===== config.mk =====
export PLATFORM = asap7
export DESIGN_NAME = rob_sequencer
export DESIGN_NICKNAME = d
export VERILOG_FILES = /design/src/rtl/rob_pkg.sv /design/src/rtl/rob_ptr.sv /design/src/rtl/rob_sequencer.sv
export SDC_FILE = /design/constraint.sdc
export NUM_CORES = 1
export LEC_CHECK = 0
export BUFFER_PORTS_ARGS = -buffer_cell BUFx2_ASAP7_75t_R
export CORE_MARGIN = 0.5
export CORE_UTILIZATION = 35
export CORNER = BC
export CTS_BUF_LIST = BUFx8_ASAP7_75t_R
export CTS_CLUSTER_DIAMETER = 15
export DETAILED_ROUTE_END_ITERATION = 10
export PLACE_DENSITY_LB_ADDON = 0.3
export SETUP_SLACK_MARGIN = 5.0
export SLEW_MARGIN = 5
export SYNTH_ARGS = -nofsm -noshare
export SYNTH_HDL_FRONTEND = slang
export SYNTH_SLANG_ARGS = --single-unit

===== constraint.sdc =====
# times in ps, capacitances in fF
create_clock -name clk -period 380 [get_ports clk]
set_input_delay 76 -clock clk [delete_from_list [all_inputs] [get_ports clk]]
set_output_delay 76 -clock clk [all_outputs]
set_load 2 [all_outputs]

===== src/rtl/rob_pkg.sv =====
// Shared ROB sizing and index/pointer types, used by the sequencer, the
// rename buffer and the reservation stations.
package rob_pkg;

  // Index MSB: depth = 2^(ROB+1) entries.
  localparam int ROB       = 2;
  localparam int ROB_DEPTH = 2 ** (ROB + 1);

  // Entry index as carried on the CDB and into the rename buffer.
  typedef logic [ROB:0]   robIdx_t;
  // Index plus wrap bit; the MSB distinguishes full from empty.
  typedef logic [ROB+1:0] robPtr_t;

endpackage : rob_pkg


===== src/rtl/rob_ptr.sv =====
// Wrap-bit pointer register: load has priority over increment, and the
// increment rolls the index over into the wrap bit naturally.
module rob_ptr #(
  parameter int W = 4
) (
  input  logic         clk,
  input  logic         resetn,
  input  logic         inc_i,
  input  logic         load_i,
  input  logic [W-1:0] load_val_i,
  output logic [W-1:0] ptr_o
);

  logic [W-1:0] ptr_q;
  logic [W-1:0] ptr_d;

  // Next pointer: load a new value, step by one, or hold.
  always_comb begin
    ptr_d = ptr_q;
    if (load_i) begin
      ptr_d = load_val_i;
    end else if (inc_i) begin
      ptr_d = ptr_q + {{(W-1){1'b0}}, 1'b1};
    end else begin
      ptr_d = ptr_q;
    end
  end

  // Pointer register, cleared asynchronously.
  always_ff @(posedge clk or negedge resetn) begin
    if (!resetn) begin
      ptr_q <= {W{1'b0}};
    end else begin
      ptr_q <= ptr_d;
    end
  end

  assign ptr_o = ptr_q;

endmodule : rob_ptr


===== src/rtl/rob_sequencer.sv =====
// Reorder-buffer sequencer: hands out entries in program order, tracks
// completion from the CDB, retires the head in order and rewinds the tail
// on a branch misprediction.
module rob_sequencer #(
  parameter int ROB = rob_pkg::ROB
) (
  input  logic         clk,
  input  logic         resetn,
  input  logic         allocReq,
  output logic         allocGrant,
  output logic [ROB:0] allocEntry,
  input  logic         doneValid,
  input  logic [ROB:0] doneEntry,
  output logic         commitValid,
  output logic [ROB:0] commitEntry,
  input  logic         flush,
  input  logic [ROB:0] flushEntry,
  output logic         robFull,
  output logic         robEmpty,
  output logic [ROB+1:0] robCount
);
  import rob_pkg::*;

  localparam int IW    = ROB + 1;
  localparam int PW    = ROB + 2;
  localparam int DEPTH = 1 << IW;

  logic [PW-1:0]    head_s;
  logic [PW-1:0]    tail_s;
  logic [IW-1:0]    head_idx_s;
  logic [PW-1:0]    count_s;
  logic             empty_s;
  logic             full_s;
  logic             grant_s;
  logic             commit_s;
  logic [IW-1:0]    flush_off_s;
  logic             flush_ok_s;
  logic [PW-1:0]    keep_cnt_s;
  logic [PW-1:0]    flush_tail_s;
  logic [IW-1:0]    done_off_s;
  logic             done_occ_s;
  logic             done_squash_s;
  logic [DEPTH-1:0] done_q;
  logic [DEPTH-1:0] done_d;

  // Distance of an index from the head, i.e. its age slot in the window.
  function automatic logic [IW-1:0] age_of(input logic [IW-1:0] idx,
                                            input logic [IW-1:0] head_idx);
    return idx - head_idx;
  endfunction

  rob_ptr #(.W(PW)) u_head (
    .clk        (clk),
    .resetn     (resetn),
    .inc_i      (commit_s),
    .load_i     (1'b0),
    .load_val_i ({PW{1'b0}}),
    .ptr_o      (head_s)
  );

  rob_ptr #(.W(PW)) u_tail (
    .clk        (clk),
    .resetn     (resetn),
    .inc_i      (grant_s),
    .load_i     (flush_ok_s),
    .load_val_i (flush_tail_s),
    .ptr_o      (tail_s)
  );

  assign head_idx_s = head_s[IW-1:0];
  assign count_s    = tail_s - head_s;
  assign empty_s    = (head_s == tail_s);
  assign full_s     = (head_s[IW-1:0] == tail_s[IW-1:0]) &&
                      (head_s[PW-1] != tail_s[PW-1]);

  // An entry is occupied when its age is below the current count. The
  // surviving count after a flush is the branch's age plus one; adding it to
  // head yields the new tail with the correct wrap bit.
  assign flush_off_s   = age_of(flushEntry, head_idx_s);
  assign flush_ok_s    = flush && ({1'b0, flush_off_s} < count_s);
  assign keep_cnt_s    = {1'b0, flush_off_s} + {{(PW-1){1'b0}}, 1'b1};
  assign flush_tail_s  = head_s + keep_cnt_s;
  assign done_off_s    = age_of(doneEntry, head_idx_s);
  assign done_occ_s    = ({1'b0, done_off_s} < count_s);
  assign done_squash_s = ({1'b0, done_off_s} >= keep_cnt_s);

  // Grant is gated by resetn so it is quiet while reset is held.
  assign grant_s  = resetn && allocReq && !full_s && !flush;
  assign commit_s = !empty_s && done_q[head_idx_s];

  // Done-bit update: squash, CDB set, then clears for new and retired slots.
  always_comb begin
    done_d = done_q;
    for (int i = 0; i < DEPTH; i++) begin
      if (flush_ok_s && ({1'b0, age_of(IW'(i), head_idx_s)} >= keep_cnt_s)) begin
        done_d[i] = 1'b0;
      end else begin
        done_d[i] = done_q[i];
      end
    end
    if (doneValid && done_occ_s && !(flush_ok_s && done_squash_s)) begin
      done_d[doneEntry] = 1'b1;
    end else begin
      done_d[doneEntry] = done_d[doneEntry];
    end
    if (grant_s) begin
      done_d[tail_s[IW-1:0]] = 1'b0;
    end else begin
      done_d[tail_s[IW-1:0]] = done_d[tail_s[IW-1:0]];
    end
    if (commit_s) begin
      done_d[head_idx_s] = 1'b0;
    end else begin
      done_d[head_idx_s] = done_d[head_idx_s];
    end
  end

  // Done-bit register, cleared asynchronously.
  always_ff @(posedge clk or negedge resetn) begin
    if (!resetn) begin
      done_q <= {DEPTH{1'b0}};
    end else begin
      done_q <= done_d;
    end
  end

  assign allocGrant  = grant_s;
  assign allocEntry  = tail_s[IW-1:0];
  assign commitValid = commit_s;
  assign commitEntry = head_idx_s;
  assign robFull     = full_s;
  assign robEmpty    = empty_s;
  assign robCount    = count_s;

endmodule : rob_sequencer


==> results.py, run 1 <==
metrics = {
    "yosys": {
        "ys_seq_area_share_pct": 18.3,
        "syn_area_sq_um": 33.2,
        "ys_ff_latch": 16,
        "synth.largest_area_cell": "DFFASRHQNx1",
        "synth_warnings": 1,
        "synth.avg_cell_area_sq_um": 0.126,
        "netlist.area_leader.share_pct": 18.3,
        "synth_common_cells": "INVx1, NAND2x1, AO21x1",
        "syn_inst": 264,
        "yosysMostFrequentCell": "INVx1",
        "netlist_top_cells_area": "DFFASRHQNx1, XNOR2x2, NAND2x1, AO21x1, OA211x2",
        "yosysUniqueCellTypes": 53,
        "ys_async_sr_fraction_pct": 100,
        "synth_flop_cell": "DFFASRHQNx1",
    },
    "floorplan": {
        "initial_core_util_pct": 36.3,
        "core_area_sq_um": 91.3,
        "die_area_sq_um": 115,
        "die_x_um": 10.7,
        "pin_count": 25,
        "die_h_um": 10.7,
        "rows": 35,
    },
    "critical_path": {
        "timing.rr.start": "u_head.ptr_o[0]$_DFFE_PN0P_",
        "crit_end": "robCount[1]",
        "crit_path_start_kind": "register",
        "worst_ep_arrival_time_ps": 270,
        "rrSetupSlack_ps": 43,
        "reg2reg_to": "done_q[5]$_DFF_PN0_",
        "crit_start": "u_head.ptr_o[0]$_DFFE_PN0P_",
        "rr_worst_depth": 9,
        "crit_path_end_kind": "output pin",
        "worstSetupPathType": "reg -> out",
        "crit_fanout": 28,
        "cp_data_required_time_ps": 304,
    },
    "cts": {
        "h-tree-depth": 1,
        "cts_tree": "built",
        "cts_hold_buffers": 0,
        "post-cts-setup-buffers": 0,
        "cts_buffers": 3,
        "clk_latency_ps": 35,
        "clk_path_buf_depth": 2,
        "cts.clk_slew.worst_paths_ps": 13,
        "root_buffer": "BUFx8",
        "clkSinkCount": 16,
        "postCtsResizedCells": 0,
    },
    "sta": {
        "rsz0062_at_grt": "false",
        "slew_headroom_pct": 66.9,
        "setup_tns_ps": 0,
        "hold_ws_ps": 48.1,
        "final_hold_viol_count": 0,
        "finalCriticalPeriod_ps": 346,
        "fmax_mhz": 2890,
        "tightest_slew_ps": 106,
        "slew_viol_final": 0,
        "finalSetupViolCount": 0,
        "clock_skew_ps": 2.22,
        "period_share_pct": 91.0,
    },
    "run_status": {
        "outcome": "finished clean",
    },
    "routing": {
        "dr.pass1.iters": 3,
        "vias": 2609,
        "wire_per_inst_um": 2.11,
        "postRouteWirelength_um": 761,
        "vias_per_cell": 7.23,
        "ant_nets": 0,
        "drt_iter0_drc": 66,
        "drc": 0,
    },
    "place": {
        "gp_congestion": 0.596,
        "port_buffers": 24,
        "hpwlAfterDp_um": 582,
        "dpl_cell_area_sq_um": 36.1,
    },
    "finish": {
        "fin_area_sq_um": 36.8,
        "areaGrowthSynthToFinish_pct": 10.8,
        "layout-drive-gt1-share_pct": 46.7,
        "nNetsFinal": 308,
        "diodes": 0,
    },
    "global_routing": {
        "grt_pass1_vias": 2284,
        "grt_max_degree": 29,
        "grt.overflow.total": 0,
        "grt_first_pass_wirelength_mm": 1.19,
        "grt_util_all_layers_pct": 8.42,
    },
    "flow_run": {
        "drv_cap": 0,
    },
    "hold_path": {
        "hp-class": "in -> async",
    },
}
per-stage QoR:
| stage | setup slack (ps) | cells | utilization [%] |
|---|---|---|---|
| 2_1_floorplan | 6.47 | 279 | - |
| 5_1_grt | 26.9 | 361 | 40.2 |
| 6_report | 34.4 | 361 | 40.2 |
| 3_3_place_gp | 24.4 | 357 | 39.5 |
| 4_1_cts | 36.7 | 361 | 40.2 |
| 3_5_place_dp | 23.0 | 357 | 39.5 |
cells by family (layout without fill, tap and decap cells):
kind of cell / Yosys count / after routing / share of synthesized area, %
simple gates: 80 / 80 / 23.6
buf+inv: 58 / 70 / 12.4
compound gates: 78 / 78 / 30.2
xor+xnor: 22 / 22 / 10.8
flops: 16 / 16 / 18.3
fa+ha+maj: 9 / 9 / 4.66
other cells: 1 / 16 / 0.132
flip-flops by register name (all words and copies together), names as in the netlist:
name and count:
u_head.ptr_o 4, done_q 8, u_tail.ptr_o 4
how the worst min path moves through the flow:
stage / start / endpoint
after global placement: done_q[5]$_DFF_PN0_ / done_q[5]$_DFF_PN0_
final: resetn / u_tail.ptr_o[1]$_DFFE_PN0P_
after floorplan: done_q[5]$_DFF_PN0_ / done_q[5]$_DFF_PN0_
after CTS: resetn / u_tail.ptr_o[1]$_DFFE_PN0P_
after global routing: resetn / u_tail.ptr_o[1]$_DFFE_PN0P_
after detailed placement: done_q[5]$_DFF_PN0_ / done_q[5]$_DFF_PN0_
critical path, cell delays in order (launching register included):
cell         delay [ps]
DFFASRHQNx1          52
BUFx6f               25
INVx3                 8
NAND2x1              13
FAx1                 84
INVx1                22
BUFx2                19
routing by layer:
layer  GRT usage, %  wire length (um)
M7                0                 0
M6                0                 0
M5             2.27                15
M4             1.04                68
M3             16.6               366
M2             21.0               310
cell type report:
cell class,count,area [sq um]
clock buffer,4,0.700
fill,492,54.6
inverter,33,1.66
multi-input combinational,189,22.9
sequential,16,6.07
tap,70,2.04
tie,16,0.700
timing repair buffer,33,2.65
layout by cell type, fill, tap and decap left out, drive strengths merged, types with 2 or more instances in the layout:
master	Yosys	routed
BUF	25	37
INV	33	33
NAND2	20	20
AO21	19	19
DFFASRHQN	16	16
TIEHI	1	16
XNOR2	16	16
OR3	14	14
AND3	12	12
OA211	11	11
OA21	11	11
AND2	11	11
AO22	7	7
AND4	7	7
XOR2	6	6
AO31	5	5
AO32	5	5
FA	5	5
OR4	5	5
NOR2	5	5
OR2	4	4
MAJ	4	4
OA31	3	3
AO221	3	3
OAI21	3	3
AOI22	2	2
AOI21	2	2
Power of run 1 is not shown: default switching activity piles up to over one toggle a cycle in this logic, so the estimate is an artifact.
==> run 2: changes to the inputs <==
--- a/config.mk
+++ b/config.mk
@@ -6,7 +6,6 @@
 export NUM_CORES = 1
 export LEC_CHECK = 0
 export BUFFER_PORTS_ARGS = -buffer_cell BUFx2_ASAP7_75t_R
-export CORE_MARGIN = 0.5
 export CORE_UTILIZATION = 35
 export CORNER = BC
 export CTS_BUF_LIST = BUFx8_ASAP7_75t_R
@@ -17,4 +16,6 @@
 export SLEW_MARGIN = 5
 export SYNTH_ARGS = -nofsm -noshare
 export SYNTH_HDL_FRONTEND = slang
+export SYNTH_HIERARCHICAL = 1
+export SYNTH_MINIMUM_KEEP_SIZE = 0
 export SYNTH_SLANG_ARGS = --single-unit
==> run 2 against run 1 <==
  * Sequential share of layout area decreased by 0.25 points
  * Non-clock buffer count decreased by 3
  * Critical path depth increased by 1
  * Final cell count increased by 2.2%
  * Register-to-register slack got worse by 17 ps
  * Largest cell class unchanged
  * Highest routed layer unchanged
==> results.py, run 2 <==
metrics = {
    "floorplan": {
        "pin_count": 25,
        "core_area_sq_um": 90.8,
        "die_x_um": 11.6,
        "die_h_um": 11.6,
        "rows": 35,
        "initial_core_util_pct": 35.8,
        "die_area_sq_um": 135,
    },
    "yosys": {
        "synth_flop_cell": "DFFASRHQNx1",
        "synth_common_cells": "INVx1, AND2x2, XNOR2x2",
        "ys_ff_latch": 16,
        "syn_inst": 255,
        "synth.largest_area_cell": "DFFASRHQNx1",
        "synth.avg_cell_area_sq_um": 0.128,
        "ys_seq_area_share_pct": 18.6,
        "yosysMostFrequentCell": "INVx1",
        "netlist.area_leader.share_pct": 18.6,
        "yosysUniqueCellTypes": 47,
        "synth_warnings": 34,
        "syn_area_sq_um": 32.5,
        "ys_async_sr_fraction_pct": 100,
        "netlist_top_cells_area": "DFFASRHQNx1, XNOR2x2, AO31x2, AND2x2, FAx1",
    },
    "hold_path": {
        "hp-class": "in -> async",
    },
    "cts": {
        "cts_hold_buffers": 0,
        "cts_tree": "built",
        "cts.clk_slew.worst_paths_ps": 11,
        "postCtsResizedCells": 0,
        "root_buffer": "BUFx8",
        "post-cts-setup-buffers": 0,
        "clk_latency_ps": 34,
        "clkSinkCount": 16,
        "cts_buffers": 3,
        "clk_path_buf_depth": 2,
        "h-tree-depth": 1,
    },
    "global_routing": {
        "grt_first_pass_wirelength_mm": 1.12,
        "grt-busiest-layer": "M2",
        "grt_util_m4_pct": 1.86,
        "grt_util_all_layers_pct": 6.46,
        "grtUsagem2_pct": 15.6,
        "grt_max_degree": 23,
        "grt.overflow.total": 0,
        "grt_pass1_vias": 2192,
        "grtUsagem3_pct": 12.8,
    },
    "power_and_ir_drop": {
        "p_int_uw": 551,
        "power_density_nw_per_um2": 28700,
        "seqPwrFrac_pct": 11.1,
        "switching_share_pct": 48.6,
        "clock_power_share_pct": 6.6,
        "comb_power_share_pct": 82.3,
        "p_leak_uw": 0.0206,
        "ir_drop_uv": 6180,
        "netSwitchingPower_uw": 522,
    },
    "sta": {
        "setup_tns_ps": 0,
        "final_hold_viol_count": 0,
        "fmax_mhz": 2810,
        "finalSetupViolCount": 0,
        "period_share_pct": 93.8,
        "rsz0062_at_grt": "false",
        "slew_headroom_pct": 75.1,
        "tightest_slew_ps": 79.7,
        "clock_skew_ps": 1.51,
        "finalCriticalPeriod_ps": 356,
        "slew_viol_final": 0,
    },
    "finish": {
        "layout-drive-gt1-share_pct": 43.1,
        "regMostFlops": "done_q",
        "layout_common_cells": "INVx1, BUFx2, XNOR2x2, AND2x2",
        "nNetsFinal": 318,
        "largest_reg_flops": 8,
        "final_common_cell": "INVx1",
        "diodes": 0,
        "fin_util_pct": 41.1,
        "areaGrowthSynthToFinish_pct": 14.7,
    },
    "routing": {
        "vias": 2474,
        "drc": 0,
        "drt_iter0_drc": 48,
        "postRouteWirelength_um": 716,
        "wire_per_inst_um": 1.94,
        "vias_per_cell": 6.70,
        "ant_nets": 0,
        "dr.pass1.iters": 4,
    },
    "critical_path": {
        "crit_path_end_kind": "output pin",
        "crit_path_start_kind": "register",
        "crit_fanout": 20,
        "worstSetupPathType": "reg -> out",
        "cp_data_required_time_ps": 304,
        "worst_ep_arrival_time_ps": 280,
    },
    "run_status": {
        "outcome": "finished clean",
    },
    "place": {
        "gp_congestion": 0.562,
        "hpwlAfterDp_um": 573,
        "port_buffers": 24,
    },
    "flow_run": {
        "drv_cap": 0,
    },
}
[run 2: cells by family (layout without fill, tap and decap cells)]
kind of cell	Yosys count	after routing	synth area share (%)
buffers and inverters	53	76	10.4
adder cells (fa/ha/maj)	11	11	6.01
AND/OR/NAND/NOR	76	76	22.8
XOR/XNOR	21	21	10.4
other	4	25	0.538
AO/OA/AOI/OAI	74	74	31.2
flip-flops	16	16	18.6
[run 2: stage by stage]
step	hold WS [ps]	setup slack (ps)	power [uW]	cells	cell area (sq um)
6_report	49.1	23.7	1070	369	37.3
5_1_grt	49.4	12.1	1110	369	37.3
4_1_cts	49.6	23.9	1070	369	37.3
3_5_place_dp	52.4	15.9	1000	365	36.6
3_3_place_gp	52.3	20.5	1000	365	36.6
2_1_floorplan	48.4	7.44	889	276	33.5
[run 2: worst paths after layout]
| check | start | to | slack, ps | depth (start not counted) |
|---|---|---|---|---|
| worst min register to register | done_q[1]$_DFF_PN0_ | done_q[1]$_DFF_PN0_ | 53 | 2 |
| worst min-delay path | resetn | u_head/ptr_o[3]$_DFFE_PN0P_ | 49 | 1 |
| worst max-delay path | u_head/ptr_o[1]$_DFFE_PN0P_ | commitValid | 24 | 7 |
| max in group asynchronous | resetn | done_q[1]$_DFF_PN0_ | 319 | 1 |
| min in group clk | done_q[1]$_DFF_PN0_ | done_q[1]$_DFF_PN0_ | 53 | 2 |
| worst max register to register | u_head/ptr_o[1]$_DFFE_PN0P_ | u_tail/ptr_o[3]$_DFFE_PN0P_ | 26 | 11 |
[run 2: layout make-up]
class                   count  area (sq um)
flip-flops and latches     16          6.07
inverters                  42          2.22
fillers                   480          53.5
well taps                  70          2.04
repair buffers             30          2.27
clock buffers               4         0.700
multi-input cells         182          22.9
tie cells                  25          1.09
[run 2: per-layer routing]
layer	vias to the layer above	wire length, um
M7	-	0
M6	0	0
M5	0	8
M4	9	63
M3	125	352
M2	1413	291
M1	927	-
[run 2: worst max-delay path: stages (launching register included)]
cell and delay [ps]:
DFFASRHQNx1 50, INVx1 32, BUFx3 38, XNOR2x2 27
AND3x1 25, NAND2x1 13, OA211x2 39, BUFx2 20
[run 2: power groups by stage]
stage | clock (uW) | combinational, uW | sequential (uW)
after floorplan | 0 | 773 | 116
after global placement | 0 | 880 | 120
after detailed placement | 0 | 881 | 120
after CTS | 71.0 | 883 | 119
after global routing | 72.7 | 916 | 121
final | 70.9 | 882 | 119
Note: power is estimated with default switching activity, not from simulation.
